This design was run with a modified .lib file in place of the original IHP SG13G2 PDK's. Gate delays, capacitances and power were changed (see the excerpt below), so these are not the results of the original IHP SG13G2. The PDK's .lef, .gds and wire RC files are unchanged.

**src/rtl/icache_dm.sv**
```systemverilog
// -----------------------------------------------------------------------------
// icache_dm : direct-mapped, read-only instruction cache.
//
// Serves single-word fetches from the CPU fetch stage. A hit is answered in
// the same cycle (combinational response in IDLE). A miss refills a whole
// 256-bit line from physical memory, then the still-held request hits.
//
// Ports
//   clk, rst          clock; asynchronous active-low reset
//   icache_addr/read  fetch request (address held stable until icache_resp)
//   icache_rdata/resp fetched word and its valid strobe
//   flush             single-cycle invalidate-all pulse
//   pmem_addr/read    line refill request (held until pmem_resp)
//   pmem_rdata/resp   refill line and its single-cycle completion strobe
//   hit_count         saturating count of IDLE cycles that hit
//   miss_count        saturating count of IDLE->FILL transitions
// -----------------------------------------------------------------------------
module icache_dm #(
    parameter int NUM_SETS = 8,
    parameter int CNT_W    = 32
) (
    input  logic             clk,
    input  logic             rst,
    input  logic [31:0]      icache_addr,
    input  logic             icache_read,
    output logic [31:0]      icache_rdata,
    output logic             icache_resp,
    input  logic             flush,
    output logic [31:0]      pmem_addr,
    output logic             pmem_read,
    input  logic [255:0]     pmem_rdata,
    input  logic             pmem_resp,
    output logic [CNT_W-1:0] hit_count,
    output logic [CNT_W-1:0] miss_count
);

    localparam int IDX = $clog2(NUM_SETS);
    localparam int TAG = 27 - IDX;

    typedef enum logic {IDLE, FILL} state_t;

    state_t state, state_next;

    logic [NUM_SETS-1:0] valid;
    logic [TAG-1:0]      tag_mem  [NUM_SETS];
    logic [255:0]        data_mem [NUM_SETS];

    // Line address (addr[31:5]) of the refill in progress.
    logic [26:0] fill_addr;

    logic [IDX-1:0] req_idx;
    logic [TAG-1:0] req_tag;
    logic [IDX-1:0] fill_idx;
    logic [TAG-1:0] fill_tag;
    logic [255:0]   line_sel;
    logic           hit;
    logic           hit_idle;
    logic           miss_start;
    logic           fill_done;
    logic           unused_byte_bits;

    assign req_idx  = icache_addr[5+IDX-1:5];
    assign req_tag  = icache_addr[31:5+IDX];
    assign fill_idx = fill_addr[IDX-1:0];
    assign fill_tag = fill_addr[26:IDX];
    assign line_sel = data_mem[req_idx];

    // Fetches are word-aligned; the byte offset never selects anything.
    assign unused_byte_bits = ^icache_addr[1:0];

    // The valid bit gates the compare, so unwritten tag entries never matter.
    assign hit        = icache_read & valid[req_idx] & (tag_mem[req_idx] == req_tag);
    assign hit_idle   = (state == IDLE) & hit;
    assign miss_start = (state == IDLE) & icache_read & ~hit;
    assign fill_done  = (state == FILL) & pmem_resp;

    // Invalid sets read as zero so rdata is never X after reset.
    assign icache_rdata = valid[req_idx] ? line_sel[{icache_addr[4:2], 5'b0} +: 32] : 32'h0;

    // ---------------------------------------------------------------- FSM
    // NOTE: sequential state uses non-blocking assignments so every flop
    // samples the pre-edge values regardless of block ordering.
    always_ff @(posedge clk or negedge rst) begin
        if (!rst) state <= IDLE;
        else      state <= state_next;
    end

    // NOTE: every always_comb output gets a default first; a path that
    // leaves one unassigned would infer a latch.
    always_comb begin
        state_next = state;
        case (state)
            IDLE:    if (icache_read && !hit) state_next = FILL;
            FILL:    if (pmem_resp)           state_next = IDLE;
            default: state_next = IDLE;
        endcase
    end

    always_comb begin
        icache_resp = 1'b0;
        pmem_read   = 1'b0;
        pmem_addr   = 32'h0;
        case (state)
            IDLE: icache_resp = hit;
            FILL: begin
                pmem_read = 1'b1;
                pmem_addr = {fill_addr, 5'b0};
            end
            default: ;
        endcase
    end

    // ------------------------------------------------------ storage
    always_ff @(posedge clk or negedge rst) begin
        if (!rst)            fill_addr <= '0;
        else if (miss_start) fill_addr <= icache_addr[31:5];
    end

    // Flush has priority over a coincident install: that set stays invalid.
    always_ff @(posedge clk or negedge rst) begin
        if (!rst)           valid <= '0;
        else if (flush)     valid <= '0;
        else if (fill_done) valid[fill_idx] <= 1'b1;
    end

    // NOTE: tag and data arrays are deliberately not reset; valid alone
    // decides whether their contents are meaningful.
    always_ff @(posedge clk) begin
        if (fill_done) begin
            tag_mem[fill_idx]  <= fill_tag;
            data_mem[fill_idx] <= pmem_rdata;
        end
    end

    // ------------------------------------------------------ counters
    always_ff @(posedge clk or negedge rst) begin
        if (!rst) begin
            hit_count  <= '0;
            miss_count <= '0;
        end else begin
            if (hit_idle && hit_count != '1)    hit_count  <= hit_count + CNT_W'(1);
            if (miss_start && miss_count != '1) miss_count <= miss_count + CNT_W'(1);
        end
    end

endmodule

```
**config.mk**
```make
export PLATFORM = ihp-sg13g2
export DESIGN_NAME = icache_dm
export DESIGN_NICKNAME = d
export VERILOG_FILES = /design/src/rtl/icache_dm.sv
export SDC_FILE = /design/constraint.sdc
export NUM_CORES = 2
export LEC_CHECK = 0
export ABC_AREA = 1
export ABC_CLOCK_PERIOD_IN_PS = 9150
export BUFFER_PORTS_ARGS = -buffer_cell sg13g2_buf_2
export CORE_ASPECT_RATIO = 0.8
export CORE_UTILIZATION = 40
export DETAILED_ROUTE_END_ITERATION = 10
export GPL_TIMING_DRIVEN = 0
export LIB_FILES = /design/modified/sg13g2_stdcell_typ_1p20V_25C.lib
export PLACE_DENSITY = 0.6
export RECOVER_POWER = 100
export SLEW_MARGIN = 15
export SYNTH_ARGS = -nofsm -noshare
export SYNTH_HDL_FRONTEND = slang
export SYNTH_SLANG_ARGS = --single-unit
export TNS_END_PERCENT = 50
```
**constraint.sdc**
```tcl
create_clock -name clk -period 9.15 [get_ports clk]
set_input_delay 2.2875 -clock clk [delete_from_list [all_inputs] [get_ports clk]]
set_output_delay 2.2875 -clock clk [all_outputs]
set_load 0.1 [all_outputs]
```
**ihp-sg13g2_excerpts/config.mk**
```make
# Some lines of ihp-sg13g2/config.mk
# The design's config.mk overrides what is set with ?=.
export DONT_USE_CELLS += \
sg13g2_lgcp_1 \
sg13g2_sighold \
sg13g2_slgcp_1 \
sg13g2_dfrbp_2
export MIN_ROUTING_LAYER    ?= Metal2
export MAX_ROUTING_LAYER    ?= Metal5
```
**ihp-sg13g2_excerpts/tech.lef**
```lef
# Some lines of ihp-sg13g2/lef/sg13g2_tech.lef
LAYER Metal2
  TYPE ROUTING ;
  DIRECTION VERTICAL ;
  PITCH 0.48 ;
  WIDTH 0.20 ;
END Metal2
LAYER Metal3
  TYPE ROUTING ;
  DIRECTION HORIZONTAL ;
  PITCH 0.42 ;
  WIDTH 0.20 ;
END Metal3
LAYER Metal4
  TYPE ROUTING ;
  DIRECTION VERTICAL ;
  PITCH 0.48 ;
  WIDTH 0.20 ;
END Metal4
LAYER Metal5
  TYPE ROUTING ;
  DIRECTION HORIZONTAL ;
  PITCH 0.42 ;
  WIDTH 0.20 ;
END Metal5
# Some lines of ihp-sg13g2/lef/sg13g2_stdcell.lef
SITE CoreSite
  CLASS CORE ;
  SIZE 0.48 BY 3.78 ;
END CoreSite
```
**ihp-sg13g2_excerpts/setRC.tcl**
```tcl
# Some lines of ihp-sg13g2/setRC.tcl
# kohm/um and pF/um, for estimates until the routed wires are extracted.
set_layer_rc -layer Metal2 -resistance 2.53519E-03 -capacitance 1.69121E-04
set_layer_rc -layer Metal3 -resistance 1.54329E-03 -capacitance 1.82832E-04
set_layer_rc -layer Metal4 -resistance 6.31424E-04 -capacitance 1.66454E-04
set_layer_rc -layer Metal5 -resistance 6.84051E-04 -capacitance 8.57431E-05
set_wire_rc -signal -resistance 2.07259E-03 -capacitance 1.73072E-04
set_wire_rc -clock -resistance 2.48603E-03 -capacitance 1.44812E-04
```
**ihp-sg13g2_excerpts/modified/cells.lib**
```liberty
/* Modified .lib (not the original IHP SG13G2 values) */
/* An excerpt, not the whole library; the values are the modified ones that the flow read. Cells:
   for some kinds of gate, the type with the most instances after synthesis. It also covers part of
   the worst setup path after synthesis. Some of that path's arcs have their delay table, with only
   the index points near the path's slews and loads. Further tables are examples, with their first
   few index points only. Other cells, attributes and tables are omitted. */
/* /design/modified/sg13g2_stdcell_typ_1p20V_25C.lib (modified) */
library (sg13g2_stdcell_typ_1p20V_25C) {
  delay_model : table_lookup;
  capacitive_load_unit (1,pf);
  leakage_power_unit : "1pW";
  time_unit : "1ns";
  voltage_unit : "1V";
  input_threshold_pct_fall : 50;
  input_threshold_pct_rise : 50;
  nom_voltage : 1.2;
  output_threshold_pct_fall : 50;
  output_threshold_pct_rise : 50;
  slew_lower_threshold_pct_fall : 20;
  slew_lower_threshold_pct_rise : 20;
  slew_upper_threshold_pct_fall : 80;
  slew_upper_threshold_pct_rise : 80;
  power_lut_template (POWER_7x7ds1) {
    variable_1 : input_transition_time;
    variable_2 : total_output_net_capacitance;
  }
  lu_table_template (TIMING_DELAY_7x7ds1) {
    variable_1 : input_net_transition;
    variable_2 : total_output_net_capacitance;
  }
  power_lut_template (passive_POWER_7x1ds1) {
    variable_1 : input_transition_time;
  }
  cell (sg13g2_a21o_1) {
    area : 12.7008;
    cell_leakage_power : 131.386;
    pin (X) {
      direction : "output";
      function : "((A1*A2)+B1)";
    }
    pin (A1) {
      direction : "input";
      capacitance : 0.00255453;
    }
    pin (A2) {
      direction : "input";
      capacitance : 0.0026389;
    }
    pin (B1) {
      direction : "input";
      capacitance : 0.00247373;
    }
  }
  cell (sg13g2_a21oi_1) {
    area : 9.072;
    pin (Y) {
      direction : "output";
      function : "!((A1*A2)+B1)";
      timing () {
        related_pin : "A1";
        timing_sense : negative_unate;
        timing_type : combinational;
        cell_fall (TIMING_DELAY_7x7ds1) {
          index_1 ("0.0186, 0.0966");
          index_2 ("0.001, 0.0234");
          values ( \
            "0.043041, 0.146362", \
            "0.0748095, 0.192153" \
          );
        }
      }
    }
    pin (A1) {
      direction : "input";
      capacitance : 0.00283308;
    }
    pin (A2) {
      direction : "input";
      capacitance : 0.00286652;
    }
    pin (B1) {
      direction : "input";
      capacitance : 0.00270559;
    }
  }
  cell (sg13g2_and3_1) {
    area : 12.7008;
    cell_leakage_power : 112.93;
    pin (X) {
      direction : "output";
      function : "(A*B*C)";
      timing () {
        related_pin : "A";
        timing_sense : positive_unate;
        timing_type : combinational;
        cell_fall (TIMING_DELAY_7x7ds1) {
          index_1 ("0.0186, 0.0966, 0.174");
          index_2 ("0.001, 0.0234, 0.039");
          values ( \
            "0.0723973, 0.140832, 0.182831", \
            "0.114056, 0.184256, 0.22638", \
            "0.140762, 0.21296, 0.255239" \
          );
        }
      }
    }
    pin (A) {
      direction : "input";
      capacitance : 0.00266251;
    }
    pin (B) {
      direction : "input";
      capacitance : 0.00264013;
    }
    pin (C) {
      direction : "input";
      capacitance : 0.0026486;
    }
  }
  cell (sg13g2_buf_1) {
    area : 7.2576;
    cell_leakage_power : 115.833;
    pin (X) {
      direction : "output";
      function : "A";
      timing () {
        related_pin : "A";
        timing_sense : positive_unate;
        timing_type : combinational;
        cell_rise (TIMING_DELAY_7x7ds1) {
          index_1 ("0.0186, 0.0966");
          index_2 ("0.0234, 0.039");
          values ( \
            "0.154522, 0.212914", \
            "0.199966, 0.258453" \
          );
        }
      }
    }
    pin (A) {
      direction : "input";
      capacitance : 0.00158437;
    }
  }
  cell (sg13g2_dfrbpq_1) {
    area : 48.9888;
    cell_leakage_power : 454.359;
    pin (Q) {
      direction : "output";
      function : "IQ";
      timing () {
        related_pin : "CLK";
        timing_sense : non_unate;
        timing_type : rising_edge;
        cell_rise (TIMING_DELAY_7x7ds1) {
          index_1 ("0.0186, 0.0966");
          index_2 ("0.001, 0.0234, 0.039");
          values ( \
            "0.175069, 0.248143, 0.296657", \
            "0.217149, 0.290866, 0.33951" \
          );
        }
      }
    }
    pin (CLK) {
      direction : "input";
      capacitance : 0.00279738;
      internal_power () {
        rise_power (passive_POWER_7x1ds1) {
          index_1 ("0.0186, 0.0966");
          values ( \
            "0.00773276, 0.00746235" \
          );
        }
      }
    }
    pin (D) {
      direction : "input";
      capacitance : 0.00143382;
    }
    pin (RESET_B) {
      direction : "input";
      capacitance : 0.00513753;
    }
    ff (IQ,IQN) {
      clear : "RESET_B'";
      clocked_on : "CLK";
      next_state : "D";
    }
  }
  cell (sg13g2_inv_1) {
    area : 5.4432;
    cell_leakage_power : 83.1642;
    pin (Y) {
      direction : "output";
      function : "!(A)";
      timing () {
        related_pin : "A";
        timing_sense : negative_unate;
        timing_type : combinational;
        cell_rise (TIMING_DELAY_7x7ds1) {
          index_1 ("0.0186, 0.0966");
          index_2 ("0.001, 0.0234, 0.039");
          values ( \
            "0.0238551, 0.0984804, 0.148639", \
            "0.0462067, 0.14776, 0.199917" \
          );
        }
      }
    }
    pin (A) {
      direction : "input";
      capacitance : 0.00206456;
    }
  }
  cell (sg13g2_mux2_1) {
    area : 18.144;
    cell_leakage_power : 302.997;
    pin (X) {
      direction : "output";
      function : "(!S*A0)+(S*A1)";
      timing () {
        related_pin : "A0";
        timing_sense : positive_unate;
        timing_type : combinational;
        cell_rise (TIMING_DELAY_7x7ds1) {
          index_1 ("0.0186, 0.0966, 0.174");
          index_2 ("0.001, 0.0234, 0.039");
          values ( \
            "0.0645429, 0.122237, 0.158501", \
            "0.0935559, 0.151521, 0.187865", \
            "0.113299, 0.171994, 0.208454" \
          );
        }
      }
    }
    pin (A0) {
      direction : "input";
      capacitance : 0.00278055;
    }
    pin (A1) {
      direction : "input";
      capacitance : 0.00288461;
    }
    pin (S) {
      direction : "input";
      capacitance : 0.00505031;
    }
  }
  cell (sg13g2_nand2_1) {
    area : 7.2576;
    cell_leakage_power : 78.8082;
    pin (Y) {
      direction : "output";
      function : "!(A*B)";
      internal_power () {
        related_pin : "B";
        rise_power (POWER_7x7ds1) {
          index_1 ("0.0186, 0.0966");
          index_2 ("0.001, 0.0234, 0.039");
          values ( \
            "0.00149616, 0.00160932, 0.00159039", \
            "0.00137915, 0.00150491, 0.00150889" \
          );
        }
      }
    }
    pin (A) {
      direction : "input";
      capacitance : 0.0026262;
    }
    pin (B) {
      direction : "input";
      capacitance : 0.00271009;
    }
  }
  cell (sg13g2_nand3b_1) {
    area : 12.7008;
    pin (Y) {
      direction : "output";
      function : "!(!A_N*B*C)";
      timing () {
        related_pin : "A_N";
        timing_sense : positive_unate;
        timing_type : combinational;
        cell_rise (TIMING_DELAY_7x7ds1) {
          index_1 ("0.0186, 0.0966");
          index_2 ("0.001, 0.0234");
          values ( \
            "0.0505153, 0.10994", \
            "0.0812792, 0.141286" \
          );
        }
      }
    }
    pin (A_N) {
      direction : "input";
      capacitance : 0.00202253;
    }
    pin (B) {
      direction : "input";
      capacitance : 0.00270551;
    }
    pin (C) {
      direction : "input";
      capacitance : 0.00272075;
    }
  }
  cell (sg13g2_nor3_1) {
    area : 9.072;
    cell_leakage_power : 72.2639;
    pin (Y) {
      direction : "output";
      function : "!(A+B+C)";
      timing () {
        related_pin : "B";
        timing_sense : negative_unate;
        timing_type : combinational;
        cell_rise (TIMING_DELAY_7x7ds1) {
          index_1 ("0.0186, 0.0966, 0.174");
          index_2 ("0.039, 0.0648, 0.108");
          values ( \
            "0.520869, 0.809144, 1.29208", \
            "0.558113, 0.847309, 1.33111", \
            "0.591803, 0.881507, 1.36539" \
          );
        }
      }
    }
    pin (A) {
      direction : "input";
      capacitance : 0.00286043;
    }
    pin (B) {
      direction : "input";
      capacitance : 0.00287115;
    }
    pin (C) {
      direction : "input";
      capacitance : 0.00275382;
    }
  }
  cell (sg13g2_o21ai_1) {
    area : 9.072;
    cell_leakage_power : 105.111;
    pin (Y) {
      direction : "output";
      function : "!((A1+A2)*B1)";
      timing () {
        related_pin : "A1";
        timing_sense : negative_unate;
        timing_type : combinational;
        cell_rise (TIMING_DELAY_7x7ds1) {
          index_1 ("0.0186, 0.0966, 0.174");
          index_2 ("0.001, 0.0234");
          values ( \
            "0.0782046, 0.261644", \
            "0.111558, 0.299557", \
            "0.133244, 0.332005" \
          );
        }
      }
      internal_power () {
        related_pin : "B1";
        rise_power (POWER_7x7ds1) {
          index_1 ("0.0186, 0.0966");
          index_2 ("0.001, 0.0234, 0.039");
          values ( \
            "0.00131187, 0.00170969, 0.00170378", \
            "0.00119306, 0.00152686, 0.00155704" \
          );
        }
      }
    }
    pin (A1) {
      direction : "input";
      capacitance : 0.00310183;
    }
    pin (A2) {
      direction : "input";
      capacitance : 0.00307335;
    }
    pin (B1) {
      direction : "input";
      capacitance : 0.00295286;
    }
  }
  cell (sg13g2_or4_1) {
    area : 14.5152;
    cell_leakage_power : 178.717;
    pin (X) {
      direction : "output";
      function : "(A+B+C+D)";
      timing () {
        related_pin : "A";
        timing_sense : positive_unate;
        timing_type : combinational;
        cell_rise (TIMING_DELAY_7x7ds1) {
          index_1 ("0.0186, 0.0966");
          index_2 ("0.001, 0.0234");
          values ( \
            "0.062146, 0.126216", \
            "0.10178, 0.165709" \
          );
        }
      }
    }
    pin (A) {
      direction : "input";
      capacitance : 0.00217379;
    }
    pin (B) {
      direction : "input";
      capacitance : 0.00209761;
    }
    pin (C) {
      direction : "input";
      capacitance : 0.00207009;
    }
    pin (D) {
      direction : "input";
      capacitance : 0.00200112;
    }
  }
  cell (sg13g2_tiehi) {
    area : 7.2576;
    cell_leakage_power : 44.7109;
    pin (L_HI) {
      direction : "output";
      function : "1";
    }
  }
  cell (sg13g2_xnor2_1) {
    area : 14.5152;
    cell_leakage_power : 264.883;
    pin (Y) {
      direction : "output";
      function : "!(A^B)";
      timing () {
        related_pin : "A";
        timing_sense : non_unate;
        timing_type : combinational;
        cell_rise (TIMING_DELAY_7x7ds1) {
          index_1 ("0.0186, 0.0966, 0.174");
          index_2 ("0.001, 0.0234, 0.039");
          values ( \
            "0.0440608, 0.150996, 0.223841", \
            "0.0663696, 0.177052, 0.250192", \
            "0.0802282, 0.199557, 0.273329" \
          );
        }
      }
    }
    pin (A) {
      direction : "input";
      capacitance : 0.00500339;
    }
    pin (B) {
      direction : "input";
      capacitance : 0.0045286;
    }
  }
}
```
Results with the modified .lib:
[Word level (Yosys, flattened, before mapping)]
Memory sizes are Yosys's and may differ from the RTL's.
Index checks and enable logic that the tools add are counted.
Operators by class
  magnitude comparators: 3
  eq/ne operators: 3
  add/subtract/negate cells: 2
  reduce and logical (&&, ||, !) cells: 6
  shifts and indexed selects: 1
  bitwise operators: 9
  multiplexer cells: 15
Operator list (count)
  indexed part select 256 x 9 -> 32 bit: 1
  adder 32 x 1 -> 32 bit, second input constant: 2
  two-way mux 32 bit: 2
  != test 32 bit, second input constant: 2
  == test 24 bit: 1
  two-way mux 8 bit: 2
  < comparator 3 x 4 -> 1 bit, second input constant: 2
  two-way mux 1 bit: 8
  OR 8 bit: 1
  AND 1 bit: 6
  logical AND 1 bit: 4
  binary-select mux 1 bit (select 3 bit): 1
  demux 1 bit (select 3 bit): 1
  greater-or-equal comparator 3 x 1 -> 1 bit, second input constant: 1
  inverter 1 bit: 2
  case mux 1 bit (2 select lines): 1
  nonzero test 2 bit: 1
  logical NOT 1 bit: 1
Word-level totals
  bits of input ports: 293
  memories kept: 2
  bits in writable memories: 2240
  output and inout bits: 130
  register bits: 100
Memories
  data_mem: words 8, bits a word 256, rd ports 1, clocked after Yosys merged registers in 0, write ports 1, line 46  | logic [255:0] data_mem [NUM_SETS];
  tag_mem: words 8, bits a word 24, rd ports 1, clocked after Yosys merged registers in 0, write ports 1, line 45  | logic [TAG-1:0] tag_mem [NUM_SETS];

[Logic depth before layout (Yosys ltp)]
  word-level depth: 8
  depth in mapped cells: 26

[Worst setup path before layout]
No wires, ideal clock.
  path kind: input to output
  start point: in icache_addr[7]
  end point: out icache_rdata[19]
  path slack: 1756 ps
  required time: 6863 ps
  arrival: 5106 ps
  stages on the path: 15
  cells stage by stage: buf_4 -> inv_1 -> buf_4 -> buf_4 -> buf_2 -> buf_2 -> buf_2 -> buf_1 -> buf_2 -> a21oi_1 -> nor3_1 -> nand3b_1 -> nand3_1 -> and3_1 -> nor3_1
On the way
  longest elaborated chain between the ends: 3
  elaborated cells between the ends (all ways): 5
  those cells by class: shift: 1; mux: 3; memory: 1
Ends and longest elaborated chain
  from (decl): line 24  | input logic [31:0] icache_addr,
  memory read (8 x 256 bit) or binary-select mux 1 bit (select 3 bit) (tied branches)
  indexed part select 256 x 9 -> 32 bit or two-way mux 1 bit (tied branches): line 78  | assign icache_rdata = valid[req_idx] ? line_sel[{icache_addr[4:2], 5'b0} +: 32] : 32'h0;
  two-way mux 32 bit (*): line 78
  to (decl): line 26  | output logic [31:0] icache_rdata,
Every way passes the cells marked *; elsewhere a longest branch is shown, timed or not. The select of a mux whose other input is x is not followed.

[Final worst setup path]
  start point: in icache_addr[2]
  end point: out icache_rdata[3]
On the way
  longest elaborated chain between the ends: 2
Ends and longest elaborated chain (line)
  indexed part select 256 x 9 -> 32 bit: 78
  two-way mux 32 bit: 78
Every way passes these cells.

[The excerpt's cells in the synthesized netlist]
Cells by type
  nand2_1: count 3235, area 23478.3 µm²
  o21ai_1: count 3005, area 27261.4 µm²
  dfrbpq_1: count 2340, area 114633.8 µm²
  buf_1: count 1231, area 8934.1 µm²
  inv_1: count 734, area 3995.3 µm²
  a21o_1: count 240, area 3048.2 µm²
  a21oi_1: count 169, area 1533.2 µm²
  xnor2_1: count 53, area 769.3 µm²
  nor3_1: count 53, area 480.8 µm²
  nand3b_1: count 24, area 304.8 µm²
  and3_1: count 18, area 228.6 µm²
  mux2_1: count 5, area 90.7 µm²
  or4_1: count 1, area 14.5 µm²
  tiehi: count 1, area 7.3 µm²
  other types (20): count 2393, area 22391.5 µm²
  all cells: count 13502, area 207171.8 µm²

[Worst setup path after synthesis, arc by arc]
No wires, ideal clock.
Start of the path
  path kind: input to output
  input arrival: 2.2875 ns
Arc by arc
  buf_4: timing arc A->X, edges fall->fall, slew at the input 0.0000 ns, fanout 7, output load 0.0206 pF, cell delay 0.0898 ns
  inv_1: timing arc A->Y, edges fall->rise, slew at the input 0.0403 ns, fanout 1, output load 0.0027 pF, cell delay 0.0363 ns
  buf_4: timing arc A->X, edges rise->rise, slew at the input 0.0276 ns, fanout 7, output load 0.0186 pF, cell delay 0.1207 ns
  buf_4: timing arc A->X, edges rise->rise, slew at the input 0.0485 ns, fanout 10, output load 0.0297 pF, cell delay 0.1480 ns
  buf_2: timing arc A->X, edges rise->rise, slew at the input 0.0635 ns, fanout 9, output load 0.0251 pF, cell delay 0.1539 ns
  buf_2: timing arc A->X, edges rise->rise, slew at the input 0.0844 ns, fanout 6, output load 0.0109 pF, cell delay 0.1380 ns
  buf_2: timing arc A->X, edges rise->rise, slew at the input 0.0493 ns, fanout 7, output load 0.0150 pF, cell delay 0.1238 ns
  buf_1: timing arc A->X, edges rise->rise, slew at the input 0.0580 ns, fanout 9, output load 0.0241 pF, cell delay 0.1801 ns
  buf_2: timing arc A->X, edges rise->rise, slew at the input 0.1429 ns, fanout 10, output load 0.0279 pF, cell delay 0.2015 ns
  a21oi_1: timing arc A1->Y, edges rise->fall, slew at the input 0.0944 ns, fanout 1, output load 0.0027 pF, cell delay 0.0827 ns
  nor3_1: timing arc C->Y, edges fall->rise, slew at the input 0.0542 ns, fanout 1, output load 0.0020 pF, cell delay 0.0971 ns
  nand3b_1: timing arc A_N->Y, edges rise->rise, slew at the input 0.0914 ns, fanout 1, output load 0.0026 pF, cell delay 0.0836 ns
  nand3_1: timing arc A->Y, edges rise->fall, slew at the input 0.0450 ns, fanout 1, output load 0.0027 pF, cell delay 0.0580 ns
  and3_1: timing arc A->X, edges fall->fall, slew at the input 0.0542 ns, fanout 1, output load 0.0029 pF, cell delay 0.0972 ns
  nor3_1: timing arc B->Y, edges fall->rise, slew at the input 0.0291 ns, fanout 1, output load 0.1000 pF, cell delay 1.2079 ns
At the end point
  arrival: 5.1063 ns
  required time: 6.8625 ns
  path slack: 1.7562 ns

Results with the modified .lib:
==> impl_metrics.env <==
export IMPL_status="finished with violations"
export IMPL_violations="fanout limit, setup timing"
export IMPL_die_h_um=679
export IMPL_clk_latency_ps=630
export IMPL_finalClockSkew_ps=24.0
export IMPL_io_buffers=405
export IMPL_core_area_um2=514000
export IMPL_power_density_nw_per_um2=108
export IMPL_finalHoldViolations=0
export IMPL_worstPathArrival_ps=7220
export IMPL_drc=0
export IMPL_taps=0
export IMPL_rows=169
export IMPL_top_layer_used="Metal5"
export IMPL_gp_congestion=0.731
export IMPL_fmax_mhz=105
export IMPL_grtUsageTotal_pct=25.5
export IMPL_gr_total_overflow=0
export IMPL_worstSetupPathType="input pin to output pin"
export IMPL_regToRegStartpoint="state"
export IMPL_vias_per_cell=7.35
export IMPL_synthCells=13500
export IMPL_ff2ff_path_depth=12
export IMPL_layout_common_cells="nand2_1, o21ai_1, dfrbpq_1"
export IMPL_final_nets=17800
export IMPL_placedCellCount=17100
export IMPL_htreeDepth=6
export IMPL_min_path_type="register to register"
export IMPL_cp_start_kind="input pin"
export IMPL_ys_seq_area_share_pct=55.3
export IMPL_ys_ff_latch=2340
export IMPL_r2r_slack_ps=4550
export IMPL_first_global_vias=111000
export IMPL_wl_metal3_um=499000
export IMPL_syn_avg_cell_area_um2=15.3
export IMPL_cts_tree="done"
export IMPL_antenna_found_initial=81
export IMPL_dp_hpwl_um=938000
export IMPL_die_area_um2=570000
export IMPL_final_util_pct=50.2
export IMPL_synth_distinct_cells=34
export IMPL_hp_start="miss_count[29]"
export IMPL_drt_pass1_iterations=9
export IMPL_drive_gt1_share_pct=8.85
export IMPL_final_common_cell="nand2_1"
export IMPL_grt_pass1_wl_um=1440000
export IMPL_wl_per_cell_um=67.2
export IMPL_syn_area_um2=207000
export IMPL_timing_final_max_slew_violations=0
export IMPL_slew_headroom_pct=43.8
export IMPL_antenna_left=0
export IMPL_area_delta_synth_final_pct=24.6
export IMPL_rsz0062_at_grt="yes"
export IMPL_setup_slack_ps=-359
export IMPL_end_kind="output pin"
export IMPL_path_clk_slew_ps=30
export IMPL_setup_viol=31
export IMPL_whs_path_depth=1
export IMPL_crit_path_max_fanout=8
export IMPL_fin_crit_sh_pct=104
export IMPL_start_util_pct=40.3
export IMPL_dieWidth_um=840
export IMPL_wl_metal2_um=351000
export IMPL_dr_wl_metal4_um=210000
export IMPL_clock_sinks=2340
export IMPL_worstPathRequired_ps=6860
export IMPL_clock_root_buffer="buf_16"
export IMPL_clock_path_buffers=4
export IMPL_drv_fanout=38
export IMPL_cts_buffers=366
export IMPL_yosysWarnings=1
export IMPL_fillers=29900
export IMPL_ir_drop_mv=6.73
export IMPL_p_leak_nw=14000
export IMPL_cts_setup_buffers=0
export IMPL_worst_pin_slew_ps=1410
export IMPL_wl_um=1190000
export IMPL_dp_slack_ps=-3710
export IMPL_reg2reg_to="data_mem[4][88]"
export IMPL_grt_max_degree=9
export IMPL_drt_iter0_markers=22400
export IMPL_stdcell_count=17600
export IMPL_hold_end="miss_count[29]"
export IMPL_maxCapViolations=0
export IMPL_ios=423
export IMPL_via_count=130000
export IMPL_period_minus_slack_ps=9510
-- through the flow --
step	instance area (µm²)	hold WS (ps)	TNS, ps	total power, mW
2_1_floorplan	223000	291	0	17.8
4_1_cts	257000	304	0	27.0
3_3_place_gp	227000	295	-41960	20.1
6_report	258000	306	-5480	27.9
3_5_place_dp	234000	294	-98210	20.5
5_1_grt	258000	319	-214	28.4
-- where the power goes --
part	internal, mW	switching [mW]
clock	3.49	3.26
combinational	1.68	4.07
sequential	13.8	1.59
total	18.9	8.93
-- synth_stat cells --
master	number	area, µm²
nor2b_1	10	90.7
xor2_1	16	232
nor4_1	2	21.8
nor3_2	1	16.3
buf_8	11	259
buf_4	26	377
and4_1	1	14.5
nand3_1	1466	13300
nand3b_1	24	305
nor2b_2	6	76.2
mux2_1	5	90.7
a21o_1	240	3050
buf_16	5	227
nand4_1	31	337
inv_4	1	10.9
buf_2	180	1630
nand2_1	3235	23500
nor3_1	53	481
or4_1	1	14.5
inv_1	734	4000
nor2_2	4	43.5
xnor2_1	53	769
buf_1	1231	8930
a21oi_1	169	1530
nand2b_1	570	5170
dfrbpq_1	2340	115000
o21ai_1	3005	27300
and3_1	18	229
inv_2	3	21.8
and2_1	6	54.4
nor2_1	22	160
tielo	1	7.26
tiehi	1	7.26
nand2_2	31	337
-- worst max-delay path by stage --
stage	slack (ps)	to	startpoint
4_1_cts	4	icache_rdata[18]	icache_addr[7]
5_1_grt	-80	icache_rdata[18]	icache_addr[6]
6_report	-360	icache_rdata[3]	icache_addr[2]
2_1_floorplan	1760	icache_rdata[19]	icache_addr[7]
3_3_place_gp	-1790	icache_rdata[11]	icache_addr[7]
3_5_place_dp	-3710	icache_rdata[19]	icache_addr[7]
-- routing by layer --
layer | GRT usage (%) | up-vias
Metal5 | 8.06 | -
Metal4 | 10.3 | 4465
Metal3 | 41.4 | 14100
Metal2 | 42.4 | 59100
Metal1 | - | 52100
-- logic make-up after synthesis --
group | synth area share, %
AOI/OAI and AO/OA | 15.4
xor gates and xnor gates | 0.483
buffers and inverters | 7.46
DFF | 55.3
muxes | 0.0438
other | 0.00701
and+or+nand+nor | 21.3
-- repair_timing --
item / 4_1_cts / 5_1_grt
gates resized for setup: 1185 / 115
endpoints found under the setup margin: 32 / 31
pin swaps: 26 / 17
hold buffers: 0 / 0
-- area by class of cell --
type	count	area (µm²)	area share, %
clock buffers	394	17800	6.91
clock inverters	1	10.9	0.00422
tie cells	2245	16300	6.31
plain buffers	1453	12900	5.01
diodes	146	795	0.308
inverters	738	4030	1.56
multi-input cells	8969	77100	29.9
flip-flops and latches	2340	115000	44.4
repair buffers	1357	14400	5.59
-- sequential cells by signal, indices dropped and copies added, names as in the netlist --
signal	flops
data_mem	2048
fill_addr	27
hit_count	32
miss_count	32
state	1
tag_mem	192
valid	8
-- worst max-delay path: stages --
cell     delay [ps]
buf_1           120
inv_1            60
buf_1           100
buf_1           240
buf_1           420
buf_1           830
buf_1           540
buf_2           700
nand3_1         520
and3_1          220
o21ai_1         510
a21oi_2         400
buf_8           260
(Power assumes the default switching activity.)
